[src/rtl/adder_ft_ctrl.sv]
// adder_ft_ctrl
// -------------
// Sequencer and round-robin arbiter in front of the shared triple-modular-
// redundant adder (adder_ft). One requester is granted at a time; its
// operands are copied into three replica registers that drive the adder.
// The voted result is sampled one cycle later, then returned on a tagged
// response channel that holds until accepted.
//
// Optional feature macro: ADDER_FT_CTRL_RETRY_EN
//   defined   : on a voter disagreement the operation is re-executed, up to
//               MAX_RETRY times; rsp_err_o reports only a disagreement seen
//               on the last allowed attempt.
//   undefined : EXEC lasts exactly one cycle and rsp_err_o is the sampled
//               disagreement flag; MAX_RETRY has no effect.
//
// Ports
//   clk_i, rst_i            clock, asynchronous active-high reset
//   req_valid_i/req_ready_o per-requester handshake (ready is one-hot or 0)
//   req_a_i/req_b_i/req_cin_i  per-requester operands
//   add_a_o/add_b_o/add_cin_o  three registered operand replicas to adder
//   add_out_i/add_cout_i    voted sum and carry-out from adder
//   add_err_i               adder voter disagreement
//   rsp_valid_o/rsp_ready_i response handshake
//   rsp_id_o/rsp_sum_o/rsp_cout_o/rsp_err_o  response payload
//   err_cnt_o               saturating count of EXEC cycles with add_err_i
//
// Handshake semantics (both channels): a transfer happens in exactly the
// cycle where valid and ready are both high at the rising clock edge. A
// valid source does not need ready to assert valid; the payload of the
// response channel is held stable for as long as rsp_valid_o is high.
//
// FSM state is held in r_state (type state_t) for observation by checkers.

module adder_ft_ctrl #(
  parameter int BIT       = 8,
  parameter int NREQ      = 2,
  parameter int MAX_RETRY = 2
) (
  input  logic                          clk_i,
  input  logic                          rst_i,
  input  logic [NREQ-1:0]               req_valid_i,
  output logic [NREQ-1:0]               req_ready_o,
  input  logic [NREQ-1:0][BIT-1:0]      req_a_i,
  input  logic [NREQ-1:0][BIT-1:0]      req_b_i,
  input  logic [NREQ-1:0]               req_cin_i,
  output logic [2:0][BIT-1:0]           add_a_o,
  output logic [2:0][BIT-1:0]           add_b_o,
  output logic [2:0]                    add_cin_o,
  input  logic [BIT-1:0]                add_out_i,
  input  logic                          add_cout_i,
  input  logic                          add_err_i,
  output logic                          rsp_valid_o,
  input  logic                          rsp_ready_i,
  output logic [$clog2(NREQ)-1:0]       rsp_id_o,
  output logic [BIT-1:0]                rsp_sum_o,
  output logic                          rsp_cout_o,
  output logic                          rsp_err_o,
  output logic [7:0]                    err_cnt_o
);

  localparam int IW = $clog2(NREQ);

  // Parameter sanity checks at elaboration.
  if (NREQ < 2) begin : g_bad_nreq
    $error("adder_ft_ctrl: NREQ must be at least 2");
  end
  if (MAX_RETRY < 1) begin : g_bad_retry
    $error("adder_ft_ctrl: MAX_RETRY must be at least 1");
  end

  typedef enum logic [1:0] {
    ST_IDLE = 2'd0,
    ST_EXEC = 2'd1,
    ST_RESP = 2'd2
  } state_t;

  state_t              r_state;
  state_t              w_state_next;

  logic [IW-1:0]       r_last;
  logic [IW-1:0]       r_gnt;
  logic [2:0][BIT-1:0] r_add_a;
  logic [2:0][BIT-1:0] r_add_b;
  logic [2:0]          r_add_cin;
  logic [BIT-1:0]      r_rsp_sum;
  logic                r_rsp_cout;
  logic                r_rsp_err;
  logic [7:0]          r_err_cnt;

  logic [IW-1:0]       w_scan;
  logic [IW-1:0]       w_gnt_idx;
  logic                w_gnt_vld;
  logic                w_accept;
  logic                w_retry_ok;
  logic                w_do_retry;

  // Round-robin search: start one past the last served requester and walk
  // upward with wrap. The explicit wrap keeps this correct when NREQ is not
  // a power of two.
  always_comb begin
    w_gnt_vld = 1'b0;
    w_gnt_idx = '0;
    w_scan    = r_last;
    for (int k = 0; k < NREQ; k++) begin
      if (w_scan == IW'(NREQ - 1)) w_scan = '0;
      else                         w_scan = w_scan + IW'(1);
      if (!w_gnt_vld && req_valid_i[w_scan]) begin
        w_gnt_vld = 1'b1;
        w_gnt_idx = w_scan;
      end
    end
  end

`ifdef ADDER_FT_CTRL_RETRY_EN
  localparam int RW = $clog2(MAX_RETRY + 1);

  logic [RW-1:0] r_retry;

  assign w_retry_ok = (r_retry < RW'(MAX_RETRY));

  always_ff @(posedge clk_i or posedge rst_i) begin
    if (rst_i) begin
      r_retry <= '0;
    end else if (w_accept) begin
      r_retry <= '0;
    end else if (w_do_retry) begin
      r_retry <= r_retry + RW'(1);
    end
  end
`else
  assign w_retry_ok = 1'b0;
`endif

  assign w_do_retry = (r_state == ST_EXEC) && add_err_i && w_retry_ok;

  // Next-state logic.
  always_comb begin
    w_state_next = r_state;
    w_accept     = 1'b0;
    case (r_state)
      ST_IDLE: begin
        if (w_gnt_vld) begin
          w_accept     = 1'b1;
          w_state_next = ST_EXEC;
        end
      end
      ST_EXEC: begin
        if (!w_do_retry) w_state_next = ST_RESP;
      end
      ST_RESP: begin
        if (rsp_ready_i) w_state_next = ST_IDLE;
      end
      default: w_state_next = ST_IDLE;
    endcase
  end

  // Grant is combinational in IDLE; held low while reset is asserted so the
  // reset value of req_ready_o is zero regardless of request inputs.
  always_comb begin
    req_ready_o = '0;
    if (!rst_i && (r_state == ST_IDLE) && w_gnt_vld) begin
      req_ready_o[w_gnt_idx] = 1'b1;
    end
  end

  always_ff @(posedge clk_i or posedge rst_i) begin
    if (rst_i) begin
      r_state    <= ST_IDLE;
      r_last     <= IW'(NREQ - 1);
      r_gnt      <= '0;
      r_add_a    <= '0;
      r_add_b    <= '0;
      r_add_cin  <= '0;
      r_rsp_sum  <= '0;
      r_rsp_cout <= 1'b0;
      r_rsp_err  <= 1'b0;
      r_err_cnt  <= '0;
    end else begin
      r_state <= w_state_next;

      if (w_accept) begin
        r_add_a   <= {3{req_a_i[w_gnt_idx]}};
        r_add_b   <= {3{req_b_i[w_gnt_idx]}};
        r_add_cin <= {3{req_cin_i[w_gnt_idx]}};
        r_gnt     <= w_gnt_idx;
      end

      if ((r_state == ST_EXEC) && add_err_i && (r_err_cnt != 8'hFF)) begin
        r_err_cnt <= r_err_cnt + 8'd1;
      end

      // Final attempt of this transaction: latch the voted result.
      if ((r_state == ST_EXEC) && !w_do_retry) begin
        r_rsp_sum  <= add_out_i;
        r_rsp_cout <= add_cout_i;
        r_rsp_err  <= add_err_i;
      end

      if ((r_state == ST_RESP) && rsp_ready_i) begin
        r_last <= r_gnt;
      end
    end
  end

  assign add_a_o     = r_add_a;
  assign add_b_o     = r_add_b;
  assign add_cin_o   = r_add_cin;
  assign rsp_valid_o = (r_state == ST_RESP);
  assign rsp_id_o    = r_gnt;
  assign rsp_sum_o   = r_rsp_sum;
  assign rsp_cout_o  = r_rsp_cout;
  assign rsp_err_o   = r_rsp_err;
  assign err_cnt_o   = r_err_cnt;

endmodule

[config.mk]
export PLATFORM = asap7
export DESIGN_NAME = adder_ft_ctrl
export DESIGN_NICKNAME = d
export VERILOG_FILES = /design/src/rtl/adder_ft_ctrl.sv
export SDC_FILE = /design/constraint.sdc
export NUM_CORES = 1
export LEC_CHECK = 0
export BUFFER_PORTS_ARGS = -buffer_cell BUFx2_ASAP7_75t_R
export CORE_MARGIN = 1
export CORE_UTILIZATION = 52
export CORNER = BC
export CTS_CLUSTER_SIZE = 28
export DETAILED_ROUTE_END_ITERATION = 8
export PLACE_DENSITY = 0.93
export SYNTH_ARGS = -nofsm -noshare
export SYNTH_HDL_FRONTEND = slang
export SYNTH_SLANG_ARGS = --single-unit
[constraint.sdc]
# times in ps, capacitances in fF
create_clock -name clk_i -period 440 [get_ports clk_i]
set_input_delay 22 -clock clk_i [delete_from_list [all_inputs] [get_ports clk_i]]
set_output_delay 22 -clock clk_i [all_outputs]
set_load 5 [all_outputs]
==> run metrics, run 1 <==
status complete, no violations; worst slew pin tran roughly 140 ps; # nets final 425; Site Rows 29; Crit. End Element output port; Pre-antenna DRT Iters 2; worst-path maximum fanout 29; ANT nets after route 0; CP Launch Type flip-flop; synthesis warning total 1; Cell Area, Placed 41.6 um^2; clock tree sinks 39; final hold vios 0; Synth-to-Final Area Change 33.3%; post-CTS sizing 0; num ports ~120; Post-Synthesis Cells between 200 and 250; share of cells above drive strength 1 0.493; cell depth of the worst flop-to-flop path 3; Pwr Density around 23000 nW/um^2; Core Area about 62 um^2; Synth async-reset ratio 1.00; final wirelength 716 um; Synth top cells by count BUFx2 (45), INVx1 (45), DFFASRHQNx1 (39); Final GP Congestion ~0.54; total negative setup slack 0 ps; first-pass GRT wire length about 1200 um; final design utilization 0.707; pin count of the biggest net entering global routing 40; sequential area share after synthesis 0.451; drt initial violations 26; DR WL/cell 1.65 um; hold path start add_err_i; Num CTS Buffers 5; vias in the first global route 2659; Final Max Tran Viols 0; Critical Path RT between 400 and 500 ps; Area contributors post-synth DFFASRHQNx1 (45%), BUFx2 (10%), AOI211x1 (9.1%); Final Cycle Share 0.695; PortBufs ~120; clk root buf BUFx2; crit path from r_state[0]; crit path capture req_ready_o[1]; CTS tree done; CTS max path bufs 2; Die X 9.94 um; Most used DFF post-synth DFFASRHQNx1; Slew HR 0.547; Total GRT Usage 0.0903; Final setup viols 0; CTS H-tree depth 2; Cell Area, Synth roughly 33 um^2; largest family of logic cells by synthesized area compound AO/OA/AOI/OAI gates; fin area ~44 um^2; Final HPWL DP 544 um; Crit path arrival time roughly 280 ps; hold depth 4; syn avg cell area ~0.14 um^2; hold bufs inserted after CTS 18; fraction of the mapped netlist area in simple logic gates 0.0837; Hold WC Path Type in -> reg; Setup CP Type reg -> out; R2R Setup Slk ~200 ps; Max Cap Viol 0; post-synth top area share 0.451; via count ~2.6k; clk_skew between 3 and 4 ps; xor-xnor portion of the synthesized cell area 0.0200; cell taking the most area after synthesis DFFASRHQNx1; # DRC 0; reg2reg start r_last; peak supply drop about 4 mV; Synth Register Bits 39; Finished Layout Cells roughly 440; Worst R2R End add_b_o[11]; Fmax achieved roughly 3300 MHz; Period minus WS final about 310 ps; Initial Util 0.530; total instance count after detailed placement slightly above 400; post-CTS setup buffer count 0; Die Height between 9 and 10 um; Yosys cell types 21; adder and majority cell fraction of the synthesized area 0; RSZ-0062 raised after global routing no; Leak 19.5 nW; overall die area 98.7 um^2; via/cell ratio about 6.0; clock latency on the worst-skew pair ~39 ps; Compound-Gate Fraction of Synth Area 0.276; final total power 990 uW; antenna cell count 0; global route overflow 0; CTS clock-pin slew for the worst setup and hold paths roughly 27 ps
-- power breakdown --
part,switching (mW),leakage [nW],internal (mW)
clock network,0.0448,0.554,0.0351
logic,0.390,14.2,0.219
registers,0.0635,4.70,0.238
-- sequential cells by signal (all words and copies together), names as in the netlist --
name and flops:
r_last 1, add_a_o 8, rsp_err_o 1, err_cnt_o 8, rsp_cout_o 1, rsp_sum_o 8
add_b_o 8, r_state 2, add_cin_o 1, rsp_id_o 1
-- routing by layer --
metal	track usage	wire length [um]	vias to the layer above
M7	0	0	-
M6	0	0	0
M5	0.0393	51	0
M4	0.0397	88	66
M3	0.188	346	215
M2	0.175	230	1353
M1	-	-	990
-- stage by stage --
| stage | worst slack (ps) | hold WS, ps |
|---|---|---|
| 2_1_floorplan | 259 | 27.3 |
| 3_3_place_gp | 189 | 39.3 |
| 3_5_place_dp | 185 | 39.5 |
| 4_1_cts | 139 | 5.53 |
| 5_1_grt | 127 | 4.20 |
| 6_report | 134 | 6.53 |
-- worst min-delay path by stage --
stage                   end  slack, ps
3_5_place_dp    add_b_o[11]         39
4_1_cts        err_cnt_o[0]          6
5_1_grt        err_cnt_o[0]          4
3_3_place_gp    add_b_o[14]         39
2_1_floorplan   add_a_o[16]         27
6_report       err_cnt_o[0]          7
-- placed cells by master (no fill, tap or decap), types with 2 or more instances in the layout --
cell,count
TIEHIx1,39
AND2x2,3
BUFx3,2
DFFASRHQNx1,39
AOI211x1,17
NOR2x1,4
OAI21x1,2
AO21x1,2
BUFx2,145
XNOR2x2,3
OR3x1,16
INVx1,45
AOI21x1,20
OA211x2,17
OR4x1,2
OR4x2,2
AND3x1,2
OA21x2,12
-- kinds of logic after synthesis --
kind of cell | after synthesis
flip-flops | 39
buffers and inverters | 92
AND/OR/NAND/NOR | 30
AO/OA/AOI/OAI | 71
other | 1
XOR/XNOR | 4
-- critical path, stage by stage, from the launching register on --
cell         delay, ps
DFFASRHQNx1         81
AND2x2              27
OAI21x1             25
BUFx3               45
OR3x1               31
INVx1                6
BUFx2               19
-- area by class of cell --
cell class,instances,area (um^2)
inverter,45,1.97
sequential,39,14.8
timing repair buffer,141,10.3
tie,39,1.71
clock inverter,1,0.0875
tap,58,1.69
clock buffer,7,0.671
fill,353,18.1
multi-input combinational,105,12.4
(Power assumes the default switching activity.)
==> inputs of run 2 (changes only) <==
Settings changed: ABC_AREA set to 1, CORE_UTILIZATION 52 to 48, PLACE_DENSITY 0.93 to 0.87.
Clock period 440 ps to 295 ps, I/O delays scaled along.
==> run metrics, run 2 <==
global route overflow 0 (unchanged); # nets final 508 (+20%); Fmax achieved ~3900 MHz; pin count of the biggest net entering global routing 31 (-23%); reg2reg start r_last; total negative setup slack 0 ps (unchanged); share of cells above drive strength 1 0.509 (+0.0153); Synth-to-Final Area Change 49.6%; final total power 1.56 mW (+58%); hold path start req_b_i[4]; Die Height 10.3 um (+3.7%); num ports 122 (unchanged); final design utilization 0.740 (+0.0330); Min Hold Slack 1.30 ps (-5.23 ps); clock group share of total power 0.102 (+0.021); hold depth 4 (unchanged); Crit path arrival time 242 ps (-42 ps); Crit. End Element output port; Net Sw Frac 0.490 (-0.0128); Endpoint, Worst Hold add_b_o[12]; sequential area share after synthesis 0.447 (-0.00477); Core Area 66.9 um^2 (+8.4%); Hold WC Path Type in -> reg; Synth Register Bits 39 (unchanged); Max Cap Viol 0 (unchanged); Post-Synthesis Cells 245 (+3.4%); sequential share of power 0.256 (-0.049); combinational power share 0.641 (+0.026); first-pass GRT wire length 1300 um (+11%); most common cell after layout, fill and taps aside BUFx2; cell depth of the worst flop-to-flop path 5 (+2); Final Cycle Share 0.871; antenna cell count 0 (unchanged); overall die area 106 um^2 (+7.5%); PortBufs 121 (unchanged); Synth async-reset ratio 1.00 (unchanged); Initial Util 0.495 (-0.0359); Critical Path RT 280 ps (-138 ps); via count 2805 (+6.9%); Final setup viols 0 (unchanged); Cell Area, Placed 42.0 um^2 (+0.95%); Most used DFF post-synth DFFASRHQNx1; final hold vios 0 (unchanged); RSZ-0062 raised after global routing no; final wirelength 797 um (+11%); clock tree sinks 39 (unchanged); Synth top cells by count INVx1 (41), DFFASRHQNx1 (39), BUFx2 (38), NOR2x1 (38), OAI21x1 (23); most frequent cells in the layout BUFx2 (215), INVx1 (41), DFFASRHQNx1 (39), TIEHIx1 (39), NOR2x1 (38); Num CTS Buffers 5 (unchanged); Final GP Congestion 0.538 (-1.2%); CTS tree done; DR WL/cell 1.53 um (-6.9%); Switch Pwr 765 uW (+54%); R2R Setup Slk 79 ps (-122 ps); # DRC 0 (unchanged); Final HPWL DP 562 um (+3.4%); Slew HR 0.607 (+0.0598); clk_skew 3.79 ps (+0.276 ps); Final Max Tran Viols 0 (unchanged); CTS max path bufs 2 (unchanged); Pwr Density 31500 nW/um^2 (+39%); Cell Area, Synth 33.1 um^2 (+1.1%); ANT nets after route 0 (unchanged); vias in the first global route 2808 (+5.6%); CP Launch Type flip-flop; Worst R2R End add_b_o[8]; status complete, no violations; syn avg cell area 0.135 um^2 (-2.2%); count leader, synth INVx1; post-synth top area share 0.447 (-0.00477); peak supply drop 5.74 mV (+43%); synthesis warning total 1 (unchanged); drt initial violations 43 (+65%); Area contributors post-synth DFFASRHQNx1 (45%), NOR2x1 (10%), BUFx2 (8.4%); worst-path maximum fanout 20 (-31%); via/cell ratio 5.39 (-11%); Site Rows 30 (+3.4%); clk root buf BUFx2; CTS H-tree depth 2 (unchanged); Yosys cell types 21 (unchanged); Int Power 796 uW (+62%); Total GRT Usage 0.0921 (+0.00180); Leak 22.7 nW (+17%); cell taking the most area after synthesis DFFASRHQNx1; fin area 49.5 um^2 (+13%); Setup CP Type reg -> out; Pre-antenna DRT Iters 2 (unchanged); clock latency on the worst-skew pair 40 ps (about the same); CTS clock-pin slew for the worst setup and hold paths 28 ps (about the same); Die X 10.3 um (+3.7%); Period minus WS final approximately 260 ps; worst slew pin tran 126 ps (-19.1 ps)
run 2: cell types whose count changed after synthesis, moves of 5 or more:
cell      previous run  this run
BUFx6f               0         5
AOI21x1             20         1
OR3x1               16         0
NOR2x1               4        38
AO21x1               2        14
OA21x2              12         1
OA211x2             17         0
NAND2x1              0         8
OAI22x1              0        17
BUFx2               45        38
XOR2x2               0         5
OAI21x1              2        23
AOI211x1            17         0
run 2: cells by family (layout without fill, tap and decap cells):
group / count (synthesis) / count (layout) / share of synthesized area
buffers and inverters: 88 / 265 / 0.169
AO/OA/AOI/OAI: 56 / 56 / 0.200
AND/OR/NAND/NOR: 55 / 55 / 0.155
flip-flops: 39 / 39 / 0.447
XOR/XNOR: 6 / 6 / 0.0291
other: 1 / 39 / 0.00132
run 2: final cells by class:
class / instances / area (um^2)
Timing Repair Buffer: 213 / 15.6
Tie cell: 39 / 1.71
Inverter: 44 / 1.97
Clock buffer: 8 / 1.06
Fill cell: 319 / 17.4
Multi-Input combinational cell: 117 / 12.7
Sequential cell: 39 / 14.8
Tap cell: 60 / 1.75
run 2: metal layers:
| layer | vias to the layer above | part of all wire | wire, um | GRT usage |
|---|---|---|---|---|
| M5 | 0 | 0.074 | 59 | 0.0460 |
| M7 | - | 0 | 0 | 0 |
| M1 | 1114 | - | - | - |
| M2 | 1436 | 0.34 | 271 | 0.183 |
| M6 | 0 | 0 | 0 | 0 |
| M3 | 192 | 0.49 | 389 | 0.186 |
| M4 | 63 | 0.095 | 76 | 0.0363 |
run 2: worst max-delay path by stage:
stage,start,endpoint,slack (ps),cells past startpoint
floorplan,rst_i,req_ready_o[0],130,2
global placement,r_last,req_ready_o[0],89,4
detailed placement,r_last,req_ready_o[0],87,4
CTS,r_last,req_ready_o[0],40,4
global route,r_last,req_ready_o[0],32,4
finish,r_last,req_ready_o[0],38,4
run 2: per-stage QoR:
step,setup WS (ps),cells
CTS,40.2,517
global placement,89.1,423
detailed placement,87.0,423
global route,32.1,520
floorplan,130,283
finish,38.1,520
run 2: what timing repair did:
action	in CTS	in global routing
gates resized for setup	0	0
setup buffers	0	0
hold endpoints to repair	38	3
endpoints found under the setup margin	0	0
hold buffers	86	3
run 2: power groups by stage:
stage / registers [mW] / logic (mW) / clock network [mW]
floorplan: 0.397 / 0.781 / 0
global placement: 0.403 / 0.904 / 0
detailed placement: 0.406 / 0.915 / 0
CTS: 0.400 / 0.998 / 0.160
global route: 0.406 / 1.04 / 0.166
finish: 0.400 / 1.00 / 0.160
run 2: worst max-delay path: stages, from the launching register on:
cell         delay [ps]
DFFASRHQNx1          48
OA21x2               48
INVx2                51
AND3x1               28
BUFx2                20
==> inputs of run 3 (changes only) <==
Settings changed: CORE_ASPECT_RATIO set to 1.4.
==> run metrics, run 3 (synthesis results as in run 2) <==
status complete, no violations; ANT nets after route 0 (unchanged); peak supply drop 6.41 mV (+12%); CTS tree done; Die X 9.02 um (-12%); post-CTS setup buffer count 0 (unchanged); CTS clock-pin slew for the worst setup and hold paths 27 ps (about the same); hold bufs inserted after CTS 89 (+3.5%); clk root buf BUFx2; CP peak stage delay 54 ps (+3 ps); Final GP Congestion 0.545 (+1.3%); clk_skew 3.30 ps (-0.489 ps); hold depth 4 (unchanged); Pre-antenna DRT Iters 3 (+1); Synth-to-Final Area Change 50.3%; via count 2874 (+2.5%); most common cell after layout, fill and taps aside BUFx2; Int Power 767 uW (-3.6%); Crit path arrival time 244 ps (+2 ps); total negative setup slack 0 ps (unchanged); Crit. End Element output port; Fmax achieved 3860 MHz (-0.72%); clock latency on the worst-skew pair 39 ps (about the same); most frequent cells in the layout BUFx2 (216), INVx1 (41), DFFASRHQNx1 (39), TIEHIx1 (39), NOR2x1 (38); Final Max Tran Viols 0 (unchanged); R2R Setup Slk 77 ps (about the same); final total power 1.53 mW (-1.7%); FF/Latch Area 14.8 um^2 (unchanged); CP Launch Type flip-flop; crit path cell chain OA21x2 -> INVx2 -> AND3x1 -> BUFx2; drt initial violations 40 (-7.0%); Core Area 67.7 um^2 (+1.2%); worst-path maximum fanout 20 (unchanged); Period minus WS final 259 ps (+1.88 ps); final wirelength 810 um (+1.6%); Final HPWL DP 546 um (-2.9%); antenna cell count 0 (unchanged); worst slew pin tran 130 ps (+4.47 ps); slowest stage cell, crit path INVx2; CTS H-tree depth 2 (unchanged); overall die area 107 um^2 (+0.44%); Max Cap Viol 0 (unchanged); reg2reg start r_last; post-CTS sizing 0 (unchanged); RSZ-0062 raised after global routing no; hold path start req_b_i[7]; Num CTS Buffers 5 (unchanged); Total GRT Usage 0.0944 (+0.00232); vias in the first global route 2953 (+5.2%); final hold vios 0 (unchanged); sequential share of power 0.261 (+0.005); clock tree sinks 39 (unchanged); filler cell count 314 (-1.6%); Endpoint, Worst Hold add_b_o[15]; combinational power share 0.653 (+0.012); PortBufs 121 (unchanged); Initial Util 0.489 (-0.00576); Pwr Density 30800 nW/um^2 (-2.1%); Switch Pwr 767 uW (+0.21%); num ports 122 (unchanged); Setup CP Type reg -> out; Final Cycle Share 0.877 (+0.00636); Worst R2R End add_b_o[15]; first-pass GRT wire length 1290 um (-0.31%); Hold WC Path Type in -> reg; share of cells above drive strength 1 0.510 (+0.00107); global route overflow 0 (unchanged); Slew HR 0.593 (-0.0140); Critical Path RT 280 ps (about the same); delay-heaviest family, CP buffers and inverters; crit path buf inv count 2 (unchanged); CTS max path bufs 2 (unchanged); multi-input logic area 12.7 um^2 (unchanged); # DRC 0 (unchanged); # nets final 509 (+0.20%); pin count of the biggest net entering global routing 39 (+26%); DR WL/cell 1.52 um (-0.85%); via/cell ratio 5.39 (about the same); Die Height 11.8 um (+15%); Leak 22.5 nW (-0.93%); Net Sw Frac 0.500 (+0.00971); Final setup viols 0 (unchanged); Site Rows 36 (+20%); clock group share of total power 0.086 (-0.016); cell depth of the worst flop-to-flop path 5 (unchanged)
==> run 3: cell types whose count changed in the layout (fill, tap and decap cells not counted) <==
cell    delta
INVx3      +1
BUFx12     -2
BUFx2      +1
BUFx8      +1
==> run 3: layout make-up <==
| class | instances | share of cell area |
|---|---|---|
| Timing Repair Buffer | 214 | 0.315 |
| Tie cell | 39 | 0.0343 |
| Sequential cell | 39 | 0.297 |
| Clock buffer | 7 | 0.0155 |
| Multi-Input combinational cell | 117 | 0.255 |
| Inverter | 44 | 0.0396 |
| Clock inverter | 1 | 0.00147 |
| Tap cell | 72 | 0.0422 |
==> run 3: power by group through the flow <==
stage	registers [mW]	logic, mW	clock network [mW]
after detailed placement	0.405	0.913	0
after CTS	0.400	0.996	0.133
after floorplan	0.397	0.781	0
after global placement	0.404	0.903	0
after global routing	0.406	1.04	0.138
final	0.401	1.00	0.132
==> run 3: per-stage QoR <==
step | util | hold slack [ps] | worst slack, ps | instance area [um^2] | std cells
6_report | 0.734 | 2.08 | 36.2 | 49.7 | 533
5_1_grt | 0.734 | 0.645 | 30.2 | 49.7 | 533
4_1_cts | 0.733 | 0.0591 | 38.8 | 49.7 | 532
3_5_place_dp | 0.625 | 24.6 | 85.9 | 42.3 | 435
3_3_place_gp | 0.625 | 24.6 | 88.6 | 42.3 | 435
2_1_floorplan | - | 16.7 | 130 | 34.8 | 283
==> run 3: how the worst max path moves through the flow <==
stage | startpoint | end | slack [ps] | cells after the start
6_report | r_last | req_ready_o[0] | 36 | 4
3_5_place_dp | r_last | req_ready_o[0] | 86 | 4
2_1_floorplan | rst_i | req_ready_o[0] | 130 | 2
4_1_cts | r_last | req_ready_o[0] | 39 | 4
5_1_grt | r_last | req_ready_o[0] | 30 | 4
3_3_place_gp | r_last | req_ready_o[0] | 89 | 4
==> run 3: worst min-delay path: stages <==
cell and delay, ps:
BUFx2 11, OAI21x1 9, OAI22x1 7, BUFx2 13
==> run 3: per-layer routing <==
metal	track usage	routed length, um
M2	0.166	233
M3	0.212	417
M4	0.0302	85
M5	0.0519	73
M6	0	0
M7	0	0
